==> src/rtl/alu_pkg.sv <==
// Shared encodings for the ALU op sequencer: command codes, one-hot ALU selects
// and the sequencer state type.
package alu_pkg;

    localparam int DATA_W_DEF = 8;

    localparam logic [2:0] OP_AND  = 3'd0;
    localparam logic [2:0] OP_OR   = 3'd1;
    localparam logic [2:0] OP_NOT  = 3'd2;
    localparam logic [2:0] OP_XOR  = 3'd3;
    localparam logic [2:0] OP_ADD  = 3'd4;
    localparam logic [2:0] OP_SUB  = 3'd5;
    localparam logic [2:0] OP_MULT = 3'd6;

    localparam logic [1:0] SRC_PERSIST = 2'd0;
    localparam logic [1:0] SRC_LOAD    = 2'd1;
    localparam logic [1:0] SRC_RESET   = 2'd2;

    localparam logic [2:0] IN_SEL_PERSIST = 3'b100;
    localparam logic [2:0] IN_SEL_LOAD    = 3'b010;
    localparam logic [2:0] IN_SEL_RESET   = 3'b001;

    localparam logic [6:0] OUT_SEL_NONE = 7'b0000000;
    localparam logic [6:0] OUT_SEL_AND  = 7'b1000000;
    localparam logic [6:0] OUT_SEL_OR   = 7'b0100000;
    localparam logic [6:0] OUT_SEL_NOT  = 7'b0010000;
    localparam logic [6:0] OUT_SEL_XOR  = 7'b0001000;
    localparam logic [6:0] OUT_SEL_ADD  = 7'b0000100;
    localparam logic [6:0] OUT_SEL_SUB  = 7'b0000010;
    localparam logic [6:0] OUT_SEL_MULT = 7'b0000001;

    typedef enum logic [2:0] {
        ST_IDLE  = 3'd0,
        ST_ISSUE = 3'd1,
        ST_WAIT  = 3'd2,
        ST_ERR   = 3'd3,
        ST_RESP  = 3'd4
    } state_e;

endpackage

==> src/rtl/alu_op_decode.sv <==
// Combinational command decoder: op/source codes to one-hot ALU selects plus
// a legality flag covering both fields.
module alu_op_decode
    import alu_pkg::*;
(
    input  logic [2:0] cmd_op,
    input  logic [1:0] cmd_src,
    output logic [6:0] out_sel,
    output logic [2:0] in_sel,
    output logic       legal
);

    logic op_ok_s;
    logic src_ok_s;

    // Op code to one-hot ALU output select
    always_comb begin
        out_sel = OUT_SEL_NONE;
        op_ok_s = 1'b1;
        case (cmd_op)
            OP_AND:  out_sel = OUT_SEL_AND;
            OP_OR:   out_sel = OUT_SEL_OR;
            OP_NOT:  out_sel = OUT_SEL_NOT;
            OP_XOR:  out_sel = OUT_SEL_XOR;
            OP_ADD:  out_sel = OUT_SEL_ADD;
            OP_SUB:  out_sel = OUT_SEL_SUB;
            OP_MULT: out_sel = OUT_SEL_MULT;
            default: begin
                out_sel = OUT_SEL_NONE;
                op_ok_s = 1'b0;
            end
        endcase
    end

    // Source code to one-hot accumulator input select
    always_comb begin
        in_sel   = IN_SEL_PERSIST;
        src_ok_s = 1'b1;
        case (cmd_src)
            SRC_PERSIST: in_sel = IN_SEL_PERSIST;
            SRC_LOAD:    in_sel = IN_SEL_LOAD;
            SRC_RESET:   in_sel = IN_SEL_RESET;
            default: begin
                in_sel   = IN_SEL_PERSIST;
                src_ok_s = 1'b0;
            end
        endcase
    end

    assign legal = op_ok_s & src_ok_s;

endmodule

==> src/rtl/alu_op_sequencer.sv <==
// Issues one command at a time to the accumulator ALU, waits its latency and
// returns the captured result/error over a valid/ready response port.
module alu_op_sequencer
    import alu_pkg::*;
#(
    parameter int DATA_W  = DATA_W_DEF,
    parameter int ALU_LAT = 1,
    parameter int CNT_W   = 8
) (
    input  logic              clk,
    input  logic              rst_n,
    input  logic              cmd_valid,
    output logic              cmd_ready,
    input  logic [2:0]        cmd_op,
    input  logic [1:0]        cmd_src,
    input  logic [DATA_W-1:0] cmd_a,
    input  logic [DATA_W-1:0] cmd_b,
    output logic [2:0]        alu_in_sel,
    output logic [DATA_W-1:0] alu_num1,
    output logic [DATA_W-1:0] alu_num2,
    output logic [6:0]        alu_out_sel,
    input  logic [DATA_W-1:0] alu_result,
    input  logic              alu_ovf,
    output logic              rsp_valid,
    input  logic              rsp_ready,
    output logic [DATA_W-1:0] rsp_data,
    output logic              rsp_err,
    output logic              busy,
    output logic [CNT_W-1:0]  err_count
);

    localparam int                WCNT_W    = (ALU_LAT > 1) ? $clog2(ALU_LAT) : 1;
    localparam logic [WCNT_W-1:0] WAIT_LOAD = WCNT_W'(ALU_LAT - 1);
    localparam logic [WCNT_W-1:0] WAIT_ONE  = WCNT_W'(1'b1);
    localparam logic [WCNT_W-1:0] WAIT_ZERO = WCNT_W'(1'b0);
    localparam logic [CNT_W-1:0]  CNT_MAX   = {CNT_W{1'b1}};
    localparam logic [CNT_W-1:0]  CNT_ONE   = CNT_W'(1'b1);
    localparam logic [DATA_W-1:0] DATA_ZERO = {DATA_W{1'b0}};

    state_e            state_r, state_nxt_s;
    logic [WCNT_W-1:0] wait_cnt_r, wait_cnt_nxt_s;
    logic [2:0]        in_sel_r, in_sel_nxt_s;
    logic [6:0]        out_sel_r, out_sel_nxt_s;
    logic [DATA_W-1:0] num1_r, num1_nxt_s, num2_r, num2_nxt_s;
    logic              rsp_valid_r, rsp_valid_nxt_s;
    logic [DATA_W-1:0] rsp_data_r, rsp_data_nxt_s;
    logic              rsp_err_r, rsp_err_nxt_s;
    logic [CNT_W-1:0]  err_count_r, err_count_nxt_s;
    logic              cmd_ready_r, busy_r;

    logic [6:0]        dec_out_sel_s;
    logic [2:0]        dec_in_sel_s;
    logic              dec_legal_s;

    alu_op_decode u_decode (
        .cmd_op  (cmd_op),
        .cmd_src (cmd_src),
        .out_sel (dec_out_sel_s),
        .in_sel  (dec_in_sel_s),
        .legal   (dec_legal_s)
    );

    // State register
    always_ff @(posedge clk or negedge rst_n) begin
        if (!rst_n) begin
            state_r <= ST_IDLE;
        end else begin
            state_r <= state_nxt_s;
        end
    end

    // Next state plus next value of every registered output; ALU drive is
    // computed one cycle ahead so it is valid throughout the target state.
    always_comb begin
        state_nxt_s     = state_r;
        wait_cnt_nxt_s  = wait_cnt_r;
        in_sel_nxt_s    = in_sel_r;
        out_sel_nxt_s   = out_sel_r;
        num1_nxt_s      = num1_r;
        num2_nxt_s      = num2_r;
        rsp_valid_nxt_s = rsp_valid_r;
        rsp_data_nxt_s  = rsp_data_r;
        rsp_err_nxt_s   = rsp_err_r;
        err_count_nxt_s = err_count_r;
        case (state_r)
            ST_IDLE: begin
                if (cmd_valid && dec_legal_s) begin
                    state_nxt_s    = ST_ISSUE;
                    in_sel_nxt_s   = dec_in_sel_s;
                    out_sel_nxt_s  = dec_out_sel_s;
                    num1_nxt_s     = cmd_a;
                    num2_nxt_s     = cmd_b;
                    wait_cnt_nxt_s = WAIT_LOAD;
                end else if (cmd_valid) begin
                    state_nxt_s     = ST_RESP;
                    rsp_valid_nxt_s = 1'b1;
                    rsp_data_nxt_s  = DATA_ZERO;
                    rsp_err_nxt_s   = 1'b1;
                end else begin
                    state_nxt_s = ST_IDLE;
                end
            end
            ST_ISSUE: begin
                state_nxt_s  = ST_WAIT;
                in_sel_nxt_s = IN_SEL_PERSIST;
            end
            ST_WAIT: begin
                if (wait_cnt_r == WAIT_ZERO) begin
                    rsp_data_nxt_s = alu_result;
                    rsp_err_nxt_s  = alu_ovf;
                    if (alu_ovf) begin
                        state_nxt_s  = ST_ERR;
                        in_sel_nxt_s = IN_SEL_RESET;
                    end else begin
                        state_nxt_s     = ST_RESP;
                        rsp_valid_nxt_s = 1'b1;
                        out_sel_nxt_s   = OUT_SEL_NONE;
                        num1_nxt_s      = DATA_ZERO;
                        num2_nxt_s      = DATA_ZERO;
                    end
                end else begin
                    wait_cnt_nxt_s = wait_cnt_r - WAIT_ONE;
                end
            end
            ST_ERR: begin
                state_nxt_s     = ST_RESP;
                rsp_valid_nxt_s = 1'b1;
                in_sel_nxt_s    = IN_SEL_PERSIST;
                out_sel_nxt_s   = OUT_SEL_NONE;
                num1_nxt_s      = DATA_ZERO;
                num2_nxt_s      = DATA_ZERO;
            end
            ST_RESP: begin
                if (rsp_ready) begin
                    state_nxt_s     = ST_IDLE;
                    rsp_valid_nxt_s = 1'b0;
                    if (rsp_err_r && (err_count_r != CNT_MAX)) begin
                        err_count_nxt_s = err_count_r + CNT_ONE;
                    end else begin
                        err_count_nxt_s = err_count_r;
                    end
                end else begin
                    state_nxt_s = ST_RESP;
                end
            end
            default: begin
                state_nxt_s     = ST_IDLE;
                rsp_valid_nxt_s = 1'b0;
                in_sel_nxt_s    = IN_SEL_PERSIST;
                out_sel_nxt_s   = OUT_SEL_NONE;
                num1_nxt_s      = DATA_ZERO;
                num2_nxt_s      = DATA_ZERO;
            end
        endcase
    end

    // Output, wait-counter and response registers
    always_ff @(posedge clk or negedge rst_n) begin
        if (!rst_n) begin
            wait_cnt_r  <= WAIT_ZERO;
            in_sel_r    <= IN_SEL_PERSIST;
            out_sel_r   <= OUT_SEL_NONE;
            num1_r      <= DATA_ZERO;
            num2_r      <= DATA_ZERO;
            rsp_valid_r <= 1'b0;
            rsp_data_r  <= DATA_ZERO;
            rsp_err_r   <= 1'b0;
            err_count_r <= {CNT_W{1'b0}};
            cmd_ready_r <= 1'b1;
            busy_r      <= 1'b0;
        end else begin
            wait_cnt_r  <= wait_cnt_nxt_s;
            in_sel_r    <= in_sel_nxt_s;
            out_sel_r   <= out_sel_nxt_s;
            num1_r      <= num1_nxt_s;
            num2_r      <= num2_nxt_s;
            rsp_valid_r <= rsp_valid_nxt_s;
            rsp_data_r  <= rsp_data_nxt_s;
            rsp_err_r   <= rsp_err_nxt_s;
            err_count_r <= err_count_nxt_s;
            cmd_ready_r <= (state_nxt_s == ST_IDLE);
            busy_r      <= (state_nxt_s != ST_IDLE);
        end
    end

    assign cmd_ready   = cmd_ready_r;
    assign busy        = busy_r;
    assign alu_in_sel  = in_sel_r;
    assign alu_out_sel = out_sel_r;
    assign alu_num1    = num1_r;
    assign alu_num2    = num2_r;
    assign rsp_valid   = rsp_valid_r;
    assign rsp_data    = rsp_data_r;
    assign rsp_err     = rsp_err_r;
    assign err_count   = err_count_r;

endmodule

==> config.mk <==
export PLATFORM = asap7
export DESIGN_NAME = alu_op_sequencer
export DESIGN_NICKNAME = d
export VERILOG_FILES = /design/src/rtl/alu_pkg.sv /design/src/rtl/alu_op_decode.sv /design/src/rtl/alu_op_sequencer.sv
export SDC_FILE = /design/constraint.sdc
export NUM_CORES = 1
export LEC_CHECK = 0
export BUFFER_PORTS_ARGS = -buffer_cell BUFx2_ASAP7_75t_R
export CAP_MARGIN = 15
export CORE_AREA = 1 1 10 10.2
export CORNER = TC
export DETAILED_ROUTE_END_ITERATION = 6
export DIE_AREA = 0 0 11 11.2
export GPL_TIMING_DRIVEN = 0
export PLACE_DENSITY = 0.77
export SETUP_SLACK_MARGIN = 10.0
export SLEW_MARGIN = 10
export SYNTH_ARGS = -nofsm -noshare
export SYNTH_HDL_FRONTEND = slang
export SYNTH_HIERARCHICAL = 1
export SYNTH_MINIMUM_KEEP_SIZE = 0
export SYNTH_SLANG_ARGS = --single-unit
==> constraint.sdc <==
# times in ps, capacitances in fF
create_clock -name clk -period 240 [get_ports clk]
set_input_delay 36 -clock clk [delete_from_list [all_inputs] [get_ports clk]]
set_output_delay 36 -clock clk [all_outputs]
set_load 1 [all_outputs]
==> asap7_excerpts/config.mk <==
# Some lines of asap7/config.mk
# A value set with ?= is a default, which the design's own settings replace.
export DONT_USE_CELLS          = *x1p*_ASAP7* *xp*_ASAP7*
export DONT_USE_CELLS          += SDF* ICG*
export IO_PLACER_H             ?= M4
export IO_PLACER_V             ?= M5
export PLACE_DENSITY ?= 0.60
export MIN_ROUTING_LAYER       ?= M2
export MIN_CLK_ROUTING_LAYER   ?= M4
export MAX_ROUTING_LAYER       ?= M7
==> asap7_excerpts/tech.lef <==
# Some lines of asap7/lef/asap7_tech_1x_201209.lef
LAYER M2
  TYPE ROUTING ;
  DIRECTION HORIZONTAL ;
  WIDTH 0.018 ;
  PITCH 0.045 0.036 ;
END M2
LAYER M3
  TYPE ROUTING ;
  DIRECTION VERTICAL ;
  PITCH 0.036 ;
  WIDTH 0.018 ;
END M3
LAYER M4
  TYPE ROUTING ;
  DIRECTION HORIZONTAL ;
  PITCH 0.048 ;
  WIDTH 0.024 ;
END M4
LAYER M5
  TYPE ROUTING ;
  DIRECTION VERTICAL ;
  PITCH 0.048 ;
  WIDTH 0.024 ;
END M5
LAYER M6
  TYPE ROUTING ;
  DIRECTION HORIZONTAL ;
  PITCH 0.064 ;
  WIDTH 0.032 ;
END M6
LAYER M7
  TYPE ROUTING ;
  DIRECTION VERTICAL ;
  PITCH 0.064 ;
  WIDTH 0.032 ;
  TYPE ROUTING ;
  DIRECTION VERTICAL ;
END M7
# Some lines of asap7/lef/asap7sc7p5t_28_R_1x_220121a.lef
SITE asap7sc7p5t
  CLASS CORE ;
  SIZE 0.054 BY 0.270 ;
END asap7sc7p5t
==> asap7_excerpts/setRC.tcl <==
# Some lines of asap7/setRC.tcl
# kohm/um and fF/um, for estimates until the routed wires are extracted.
set_layer_rc -layer M2 -resistance 4.62311E-02 -capacitance 1.84542E-01
set_layer_rc -layer M3 -resistance 3.63251E-02 -capacitance 1.53955E-01
set_layer_rc -layer M4 -resistance 2.03083E-02 -capacitance 1.89434E-01
set_layer_rc -layer M5 -resistance 1.93005E-02 -capacitance 1.71593E-01
set_layer_rc -layer M6 -resistance 1.18619E-02 -capacitance 1.76146E-01
set_layer_rc -layer M7 -resistance 1.25311E-02 -capacitance 1.47030E-01
set_wire_rc -signal -resistance 3.23151E-02 -capacitance 1.73323E-01
set_wire_rc -clock -resistance 5.13971E-02 -capacitance 1.44549E-01
==> asap7_excerpts/cells.lib <==
/* Excerpt of the cell library that the flow read, with its values unchanged. It holds, for a
   selection of cell families, the type with the most total area after synthesis. Some cells of the
   worst setup path after layout are included. Some of that path's arcs have their delay table, with
   only the index points near the path's slews and loads. Where several tables fit an arc's edges,
   the slowest sets its delay; tables that set no delay on this path are left out. The other tables
   are samples, cut to their first index points. Units and nominal conditions, the same in each
   file, are given once. Everything else is left out. */
/* asap7/lib/NLDM/asap7sc7p5t_INVBUF_RVT_TT_nldm_220122.lib.gz */
library (asap7sc7p5t_INVBUF_RVT_TT_nldm_211120) {
  delay_model : table_lookup;
  capacitive_load_unit (1,ff);
  leakage_power_unit : "1pW";
  time_unit : "1ps";
  voltage_unit : "1V";
  nom_temperature : 25;
  nom_voltage : 0.7;
  operating_conditions (PVT_0P7V_25C) {
    process : 1;
    temperature : 25;
    voltage : 0.7;
  }
  lu_table_template (delay_template_7x7_x1) {
    variable_1 : input_net_transition;
    variable_2 : total_output_net_capacitance;
  }
  cell (BUFx6f_ASAP7_75t_R) {
    area : 0.1458;
    pin (Y) {
      direction : output;
      function : "A";
      timing () {
        related_pin : "A";
        timing_sense : positive_unate;
        timing_type : combinational;
        cell_rise (delay_template_7x7_x1) {
          index_1 ("20, 40, 80");
          index_2 ("2.88, 5.76");
          values ( \
            "19.7255, 22.1322", \
            "24.7103, 27.1907", \
            "31.5073, 34.1041" \
          );
        }
      }
    }
    pin (A) {
      direction : input;
      capacitance : 1.20287;
      rise_capacitance : 1.20169;
      fall_capacitance : 1.20287;
    }
  }
  cell (INVx1_ASAP7_75t_R) {
    area : 0.04374;
    leakage_power () {
      value : 51.1588;
    }
    pin (Y) {
      direction : output;
      function : "!A";
    }
    pin (A) {
      direction : input;
      capacitance : 0.619928;
      rise_capacitance : 0.619928;
      fall_capacitance : 0.619647;
    }
  }
}
/* asap7/lib/NLDM/asap7sc7p5t_OA_RVT_TT_nldm_211120.lib.gz */
library (asap7sc7p5t_OA_RVT_TT_nldm_211120) {
  power_lut_template (power_template_7x7_x1) {
    variable_1 : input_transition_time;
    variable_2 : total_output_net_capacitance;
  }
  cell (OA21x2_ASAP7_75t_R) {
    area : 0.10206;
    leakage_power () {
      value : 177.822;
    }
    pin (Y) {
      direction : output;
      function : "(A1 * B) + (A2 * B)";
      internal_power () {
        related_pin : "B";
        when : "(!A1 * A2)";
        rise_power (power_template_7x7_x1) {
          index_1 ("5, 10, 20");
          index_2 ("1.44, 2.88");
          values ( \
            "0.171632, 0.179926", \
            "0.167973, 0.176017", \
            "0.163838, 0.167562" \
          );
        }
      }
    }
    pin (A1) {
      direction : input;
      capacitance : 0.554684;
      rise_capacitance : 0.547145;
      fall_capacitance : 0.554684;
    }
    pin (A2) {
      direction : input;
      capacitance : 0.584891;
      rise_capacitance : 0.583924;
      fall_capacitance : 0.584891;
    }
    pin (B) {
      direction : input;
      capacitance : 0.572654;
      rise_capacitance : 0.572654;
      fall_capacitance : 0.565111;
    }
  }
}
/* asap7/lib/NLDM/asap7sc7p5t_SEQ_RVT_TT_nldm_220123.lib */
library (asap7sc7p5t_SEQ_RVT_TT_nldm_220123) {
  lu_table_template (delay_template_7x7) {
    variable_1 : input_net_transition;
    variable_2 : total_output_net_capacitance;
  }
  power_lut_template (passive_power_template_7x1) {
    variable_1 : input_transition_time;
  }
  cell (DFFASRHQNx1_ASAP7_75t_R) {
    area : 0.37908;
    leakage_power () {
      value : 288.555;
    }
    pin (QN) {
      direction : output;
      function : "IQN";
      timing () {
        related_pin : "CLK";
        timing_sense : non_unate;
        timing_type : rising_edge;
        cell_rise (delay_template_7x7) {
          index_1 ("40, 80");
          index_2 ("1.44, 2.88, 5.76");
          values ( \
            "67.1315, 75.668, 89.7751", \
            "75.034, 83.5705, 97.6775" \
          );
        }
      }
    }
    pin (CLK) {
      direction : input;
      capacitance : 0.462899;
      rise_capacitance : 0.462899;
      fall_capacitance : 0.461096;
      internal_power () {
        when : "(!D * !RESETN * !SETN * !QN)";
        rise_power (passive_power_template_7x1) {
          index_1 ("5, 10");
          values ( \
            "0.267014, 0.264108" \
          );
        }
      }
    }
    pin (D) {
      direction : input;
      capacitance : 0.561679;
      rise_capacitance : 0.561679;
      fall_capacitance : 0.558755;
    }
    pin (RESETN) {
      direction : input;
      capacitance : 0.73979;
      rise_capacitance : 0.73979;
      fall_capacitance : 0.737324;
    }
    pin (SETN) {
      direction : input;
      capacitance : 1.07945;
      rise_capacitance : 1.07724;
      fall_capacitance : 1.07945;
    }
    ff (IQN,IQNN) {
      clear : "!SETN";
      clocked_on : "CLK";
      next_state : "!D";
      preset : "!RESETN";
    }
  }
}
/* asap7/lib/NLDM/asap7sc7p5t_SIMPLE_RVT_TT_nldm_211120.lib.gz */
library (asap7sc7p5t_SIMPLE_RVT_TT_nldm_211120) {
  lu_table_template (delay_template_7x7_x1) {
    variable_1 : input_net_transition;
    variable_2 : total_output_net_capacitance;
  }
  cell (AND2x2_ASAP7_75t_R) {
    area : 0.08748;
    leakage_power () {
      value : 149.786;
    }
    pin (Y) {
      direction : output;
      function : "(A * B)";
    }
    pin (A) {
      direction : input;
      capacitance : 0.483326;
      rise_capacitance : 0.483326;
      fall_capacitance : 0.470103;
    }
    pin (B) {
      direction : input;
      capacitance : 0.526322;
      rise_capacitance : 0.526025;
      fall_capacitance : 0.526322;
    }
  }
  cell (NAND2x2_ASAP7_75t_R) {
    area : 0.1458;
    pin (Y) {
      direction : output;
      function : "(!A) + (!B)";
      timing () {
        related_pin : "A";
        timing_sense : negative_unate;
        timing_type : combinational;
        cell_fall (delay_template_7x7_x1) {
          index_1 ("5, 10, 20");
          index_2 ("2.88, 5.76");
          values ( \
            "9.55739, 13.724", \
            "10.8969, 15.0795", \
            "13.0343, 17.5274" \
          );
        }
      }
    }
    pin (A) {
      direction : input;
      capacitance : 1.92205;
      rise_capacitance : 1.92205;
      fall_capacitance : 1.84754;
    }
    pin (B) {
      direction : input;
      capacitance : 2.03952;
      rise_capacitance : 2.03814;
      fall_capacitance : 2.03952;
    }
  }
  cell (OR3x1_ASAP7_75t_R) {
    area : 0.08748;
    pin (Y) {
      direction : output;
      function : "(A) + (B) + (C)";
      timing () {
        related_pin : "C";
        timing_sense : positive_unate;
        timing_type : combinational;
        cell_fall (delay_template_7x7_x1) {
          index_1 ("20, 40, 80");
          index_2 ("1.44, 2.88");
          values ( \
            "34.7543, 40.6799", \
            "38.4776, 44.4442", \
            "43.9123, 50.0861" \
          );
        }
      }
    }
    pin (A) {
      direction : input;
      capacitance : 0.591509;
      rise_capacitance : 0.591509;
      fall_capacitance : 0.589412;
    }
    pin (B) {
      direction : input;
      capacitance : 0.553062;
      rise_capacitance : 0.541743;
      fall_capacitance : 0.553062;
    }
    pin (C) {
      direction : input;
      capacitance : 0.553348;
      rise_capacitance : 0.540973;
      fall_capacitance : 0.553348;
    }
  }
  cell (OR4x1_ASAP7_75t_R) {
    area : 0.10206;
    leakage_power () {
      value : 88.8269;
    }
    pin (Y) {
      direction : output;
      function : "(A) + (B) + (C) + (D)";
    }
    pin (A) {
      direction : input;
      capacitance : 0.596175;
      rise_capacitance : 0.596175;
      fall_capacitance : 0.592498;
    }
    pin (B) {
      direction : input;
      capacitance : 0.551855;
      rise_capacitance : 0.541074;
      fall_capacitance : 0.551855;
    }
    pin (C) {
      direction : input;
      capacitance : 0.547777;
      rise_capacitance : 0.537029;
      fall_capacitance : 0.547777;
    }
    pin (D) {
      direction : input;
      capacitance : 0.567232;
      rise_capacitance : 0.554792;
      fall_capacitance : 0.567232;
    }
  }
  cell (XNOR2x2_ASAP7_75t_R) {
    area : 0.16038;
    pin (Y) {
      direction : output;
      function : "(A * B) + (!A * !B)";
      timing () {
        related_pin : "B";
        timing_sense : negative_unate;
        timing_type : combinational;
        when : "!A";
        cell_rise (delay_template_7x7_x1) {
          index_1 ("10, 20, 40");
          index_2 ("1.44, 2.88, 5.76");
          values ( \
            "29.7374, 33.0178, 39.0257", \
            "32.7222, 36.0274, 42.0367", \
            "37.669, 40.9712, 46.978" \
          );
        }
      }
    }
    pin (A) {
      direction : input;
      capacitance : 0.972655;
      rise_capacitance : 0.968393;
      fall_capacitance : 0.972655;
    }
    pin (B) {
      direction : input;
      capacitance : 0.940348;
      rise_capacitance : 0.940348;
      fall_capacitance : 0.83577;
    }
  }
}
## The excerpt's cells in the synthesized netlist

Instances and area:

| library cell | number | area (sq um) |
|---|---|---|
| DFFASRHQNx1 | 49 | 18.575 |
| OA21x2 | 29 | 2.960 |
| OR4x1 | 26 | 2.654 |
| AND2x2 | 28 | 2.449 |
| INVx1 | 53 | 2.318 |
| XNOR2x2 | 3 | 0.481 |
| OR3x1 | 4 | 0.350 |
| BUFx6f | 2 | 0.292 |
| NAND2x2 | 1 | 0.146 |
| types not in the excerpt (19) | 80 | 7.786 |
| total | 275 | 38.010 |

## Cell delays on the worst setup path of the routed design

Extracted parasitics: loads include the wires, and delays are computed at the effective capacitance, not at the whole load.

- Path type: register to register
- Clock arrival at the launching flip-flop: 56.2 ps

Arc by arc:

| library cell | timing arc | edge in and out | wire delay to the input (ps) | input transition (ps) | fanout | load (fF) | cell delay (ps) | arrival at the output (ps) |
|---|---|---|---|---|---|---|---|---|
| DFFASRHQNx1 | CLK->QN | rise->rise | 0.0 | 44.3 | 2 | 2.19 | 72.3 | 128.5 |
| BUFx6f | A->Y | rise->rise | 0.2 | 33.6 | 4 | 4.42 | 24.2 | 152.9 |
| NAND2x2 | A->Y | rise->fall | 0.7 | 12.0 | 4 | 3.47 | 12.1 | 165.7 |
| OR4x1 | C->Y | fall->fall | 0.1 | 16.5 | 5 | 3.88 | 52.6 | 218.4 |
| OR3x1 | C->Y | fall->fall | 0.5 | 37.3 | 2 | 1.50 | 38.2 | 257.1 |
| XNOR2x2 | B->Y | fall->rise | 0.1 | 17.7 | 1 | 0.78 | 30.5 | 287.7 |

- Arrival time: 287.7 ps
- Data required time: 280.1 ps
- Slack: -7.7 ps

==> impl_results.html <==
<table>
<tr><th>Metric</th><th>Value</th></tr>
<tr><th colspan="2">Placement</th></tr>
<tr><td>Number of port buffers</td><td>79</td></tr>
<tr><td>Final GP Congestion</td><td>0.550</td></tr>
<tr><td>Detailed Place HPWL</td><td>583 microns</td></tr>
<tr><th colspan="2">Power and ir drop</th></tr>
<tr><td>Internal power</td><td>0.959 mW</td></tr>
<tr><td>Sequential group share of total power</td><td>0.305</td></tr>
<tr><td>Total power of the final layout</td><td>1.49 mW</td></tr>
<tr><td>Share of total power consumed by net switching</td><td>0.356</td></tr>
<tr><td>Power per cell area</td><td>29100 nW/um^2</td></tr>
<tr><td>Combinational Power Share</td><td>0.621</td></tr>
<tr><td>Maximum resistive drop on vdd</td><td>6920 uV</td></tr>
<tr><td>Leakage</td><td>36.0 nW</td></tr>
<tr><td>Clock Power Share</td><td>0.075</td></tr>
<tr><td>Power dissipated by switching net loads</td><td>0.530 mW</td></tr>
<tr><th colspan="2">Synthesis</th></tr>
<tr><td>Warning count from the yosys run</td><td>33</td></tr>
<tr><td>Share of the yosys chip area belonging to registers</td><td>0.489</td></tr>
<tr><td>Synthesized netlist cell count</td><td>275</td></tr>
<tr><td>Synthesized cell area</td><td>38.0 sq um</td></tr>
<tr><td>Number of flip-flops and latches in the synthesized netlist</td><td>49</td></tr>
<tr><td>Count of different cell masters after synthesis</td><td>28</td></tr>
<tr><td>Synthesized area divided by synthesized cell count</td><td>0.138 sq um</td></tr>
<tr><th colspan="2">Clocking</th></tr>
<tr><td>Clock slew at the register clock pins of the worst setup and hold paths</td><td>44 ps</td></tr>
<tr><td>Maximum root-to-sink buffer count</td><td>2</td></tr>
<tr><td>Worst skew pair latency</td><td>56 ps</td></tr>
<tr><td>Sinks on the clock net</td><td>49</td></tr>
<tr><td>Clock tree root driver cell</td><td>BUFx2_ASAP7_75t_R</td></tr>
<tr><td>Cts bufs inserted</td><td>5</td></tr>
<tr><td>Depth of the CTS H-tree</td><td>2</td></tr>
<tr><td>CTS tree</td><td>done</td></tr>
<tr><th colspan="2">Worst setup path</th></tr>
<tr><td>Setup CP Type</td><td>flip-flop to flip-flop</td></tr>
<tr><td>Largest stage delay, worst path</td><td>72 ps</td></tr>
<tr><td>Logic depth of the worst register-to-register path</td><td>5</td></tr>
<tr><td>Critical path required time</td><td>280 ps</td></tr>
<tr><td>CP endpoint kind</td><td>flip-flop</td></tr>
<tr><td>Slowest stage cell on the critical path</td><td>DFFASRHQNx1_ASAP7_75t_R</td></tr>
<tr><td>Critical Path Start Type</td><td>flip-flop</td></tr>
<tr><td>Data arrival, critical path</td><td>288 ps</td></tr>
<tr><td>Crit-path cells</td><td>BUFx6f &gt; NAND2x2 &gt; OR4x1 &gt; OR3x1 &gt; XNOR2x2</td></tr>
<tr><td>Maximum fanout count along the critical path</td><td>5</td></tr>
<tr><th colspan="2">Detailed routing</th></tr>
<tr><td>DR WL M3</td><td>388 microns</td></tr>
<tr><td>Detailed-routed wire length on M4</td><td>102 microns</td></tr>
<tr><td>1st-iter DRT viols</td><td>42</td></tr>
<tr><td>DR vias/cell</td><td>6.04</td></tr>
<tr><td>Residual DRC</td><td>0</td></tr>
<tr><td>Wire length on M2</td><td>281 microns</td></tr>
<tr><td>Total length of routed wires</td><td>794 microns</td></tr>
<tr><td>Vias</td><td>2994</td></tr>
<tr><td>Per-cell routed wire length</td><td>1.60 microns</td></tr>
<tr><td>DRT antenna net count</td><td>0</td></tr>
<tr><td>Iteration count of the initial detailed-routing pass</td><td>3</td></tr>
<tr><th colspan="2">STA</th></tr>
<tr><td>Worst Max-Slew Pin Slew</td><td>219 ps</td></tr>
<tr><td>RSZ-0062 raised after global routing</td><td>true</td></tr>
<tr><td>Number of pins with negative max-slew slack in the final report</td><td>0</td></tr>
<tr><td>Final sum of negative setup slack</td><td>-56.5 ps</td></tr>
<tr><td>Minimum clock period after layout</td><td>248 ps</td></tr>
<tr><td>Max transition margin</td><td>0.316</td></tr>
<tr><td>Largest clock skew in the final design</td><td>5.87 ps</td></tr>
<tr><td>Fin worst setup slack</td><td>-7.66 ps</td></tr>
<tr><td>Peak clock frequency supported by timing</td><td>4040 MHz</td></tr>
<tr><td>Count of endpoints failing setup in the final report</td><td>23</td></tr>
<tr><td>Final number of hold-violating endpoints</td><td>0</td></tr>
<tr><td>Crit share post-route</td><td>1.03</td></tr>
<tr><th colspan="2">Floorplanning</th></tr>
<tr><td>Die outline width</td><td>11 microns</td></tr>
<tr><td>Vertical extent of the die</td><td>11.2 microns</td></tr>
<tr><td>Starting utilization of the core area</td><td>0.476</td></tr>
<tr><td>CORE AREA</td><td>79.9 sq um</td></tr>
<tr><td>Total Die Area</td><td>123 sq um</td></tr>
<tr><td>Core Rows</td><td>33</td></tr>
<tr><td>Number of top-level pins</td><td>80</td></tr>
<tr><th colspan="2">Worst hold path</th></tr>
<tr><td>Count of cells along the worst hold path</td><td>3</td></tr>
<tr><td>Worst hold path class</td><td>input pin to flip-flop</td></tr>
<tr><th colspan="2">Global route</th></tr>
<tr><td>Pin count of the biggest net entering global routing</td><td>50</td></tr>
<tr><td>Total routing resource utilization after global routing</td><td>0.0790</td></tr>
<tr><td>Global-route wire length before repair</td><td>1.28 mm</td></tr>
<tr><td>Vias in the first global route</td><td>2927</td></tr>
<tr><td>Final global-route overflow total</td><td>0</td></tr>
<tr><th colspan="2">Status</th></tr>
<tr><td>Outcome</td><td>finished with violations</td></tr>
<tr><td>Violated checks</td><td>setup timing</td></tr>
<tr><th colspan="2">Cells and area</th></tr>
<tr><td>Layout area overhead</td><td>34.8%</td></tr>
<tr><td>Most frequent standard cell in the layout excluding fill and tap cells</td><td>BUFx2_ASAP7_75t_R</td></tr>
<tr><td>Commonest non-fill, non-tap cells in the layout</td><td>94 x BUFx2_ASAP7_75t_R, 51 x INVx1_ASAP7_75t_R, 49 x DFFASRHQNx1_ASAP7_75t_R, 49 x TIEHIx1_ASAP7_75t_R, 29 x OA21x2_ASAP7_75t_R</td></tr>
<tr><td>Diodes inserted</td><td>0</td></tr>
<tr><td>Share of layout cells above drive strength 1</td><td>0.465</td></tr>
<tr><td>Final layout net count</td><td>464</td></tr>
<tr><td>Share of the core filled with cells in the final layout</td><td>0.641</td></tr>
<tr><td>Number of fillers in the final layout</td><td>484</td></tr>
<tr><th colspan="2">Run</th></tr>
<tr><td>MaxCap Viol Count</td><td>0</td></tr>
</table>
==> metal layers <==
metal	track usage	share of wire	up-vias
M7	0	0	-
M6	0	0	0
M5	0.0179	0.026	0
M4	0.0445	0.13	32
M3	0.164	0.49	186
M2	0.159	0.35	1612
M1	-	-	1164
==> metrics by stage <==
| step | setup WS [ps] | hold WS, ps | cells | cell area, sq um |
|---|---|---|---|---|
| 3_3_place_gp | -30.2 | 56.8 | 468 | 47.9 |
| 3_5_place_dp | -33.2 | 57.1 | 468 | 47.9 |
| 2_1_floorplan | -8.31 | 9.33 | 323 | 40.2 |
| 4_1_cts | -6.48 | 7.90 | 494 | 51.0 |
| 5_1_grt | -13.6 | 7.31 | 496 | 51.2 |
| 6_report | -7.66 | 9.51 | 496 | 51.2 |
==> cell type report <==
type | count | area, sq um | share of cell area
buffer | 17 | 2.11 | 0.0413
multi-input combinational | 150 | 15.5 | 0.303
tie | 49 | 2.14 | 0.0418
tap | 66 | 1.92 | 0.0376
clock inverter | 1 | 0.0875 | 0.00171
inverter | 58 | 2.64 | 0.0515
clock buffer | 6 | 0.539 | 0.0105
sequential | 49 | 18.6 | 0.363
timing repair buffer | 100 | 7.67 | 0.150
==> logic make-up after synthesis <==
logic type	count (synthesis)	synth area share
xor+xnor	5	0.0219
buf+inv	75	0.106
other cells	1	0.00115
simple gates	90	0.227
compound gates	55	0.155
flops	49	0.489
==> final timing paths <==
kind	from	end	slack [ps]
max	state_r[1]	err_count[1]	-8
min	alu_ovf	alu_in_sel[2]	10
max reg2reg	state_r[1]	err_count[1]	-8
min reg2reg	alu_in_sel[2]	alu_in_sel[2]	54
max in group asynchronous	rst_n	alu_in_sel[2]	131
min in group asynchronous	rst_n	err_count[2]	17
==> critical path, delay by kind of cell, from the launching register on <==
kind | cells | cell delay [ps]
AND/OR/NAND/NOR | 3 | 103
XOR/XNOR | 1 | 30
flip-flops | 1 | 72
buffers and inverters | 1 | 24
==> timing repair <==
item,CTS,global route
cloned,2,0
setup buffers,9,2
endpoints found under the setup margin,33,35
pin swaps,11,8
endpoints found under the hold margin,8,0
gates resized for setup,26,3
hold buffers,8,0
==> cell usage after synthesis <==
master,number,area [sq um]
INVx1_ASAP7_75t_R,53,2.32
DFFASRHQNx1_ASAP7_75t_R,49,18.6
OA21x2_ASAP7_75t_R,29,2.96
AND2x2_ASAP7_75t_R,28,2.45
OR4x1_ASAP7_75t_R,26,2.65
AND3x1_ASAP7_75t_R,12,1.05
BUFx2_ASAP7_75t_R,12,0.875
AO32x1_ASAP7_75t_R,10,1.17
AO21x1_ASAP7_75t_R,6,0.525
INVx2_ASAP7_75t_R,5,0.292
NAND2x1_ASAP7_75t_R,5,0.437
AOI21x1_ASAP7_75t_R,4,0.467
OAI21x1_ASAP7_75t_R,4,0.467
OR2x2_ASAP7_75t_R,4,0.350
OR3x1_ASAP7_75t_R,4,0.350
BUFx3_ASAP7_75t_R,3,0.262
NOR2x1_ASAP7_75t_R,3,0.262
OR5x1_ASAP7_75t_R,3,0.350
XNOR2x2_ASAP7_75t_R,3,0.481
AND4x1_ASAP7_75t_R,2,0.204
BUFx6f_ASAP7_75t_R,2,0.292
XNOR2x1_ASAP7_75t_R,2,0.350
AND3x2_ASAP7_75t_R,1,0.102
NAND2x2_ASAP7_75t_R,1,0.146
NOR3x2_ASAP7_75t_R,1,0.292
OA22x2_ASAP7_75t_R,1,0.146
OAI22x1_ASAP7_75t_R,1,0.146
TIEHIx1_ASAP7_75t_R,1,0.0437
==> power by group through the flow <==
| stage | combinational (mW) | sequential, mW | clock, mW |
|---|---|---|---|
| after floorplan | 0.625 | 0.461 | 0 |
| after global placement | 0.805 | 0.467 | 0 |
| after detailed placement | 0.813 | 0.469 | 0 |
| after CTS | 0.915 | 0.454 | 0.113 |
| after global routing | 0.965 | 0.460 | 0.119 |
| final | 0.924 | 0.454 | 0.111 |
==> registers in the layout, indices dropped and copies added (netlist names) <==
signal,flops
rsp_valid,1
err_count,8
alu_in_sel,3
state_r,3
rsp_data,8
alu_num2,8
cmd_ready,1
busy,1
alu_out_sel,7
rsp_err,1
alu_num1,8
Note: power is estimated with default switching activity, not from simulation.
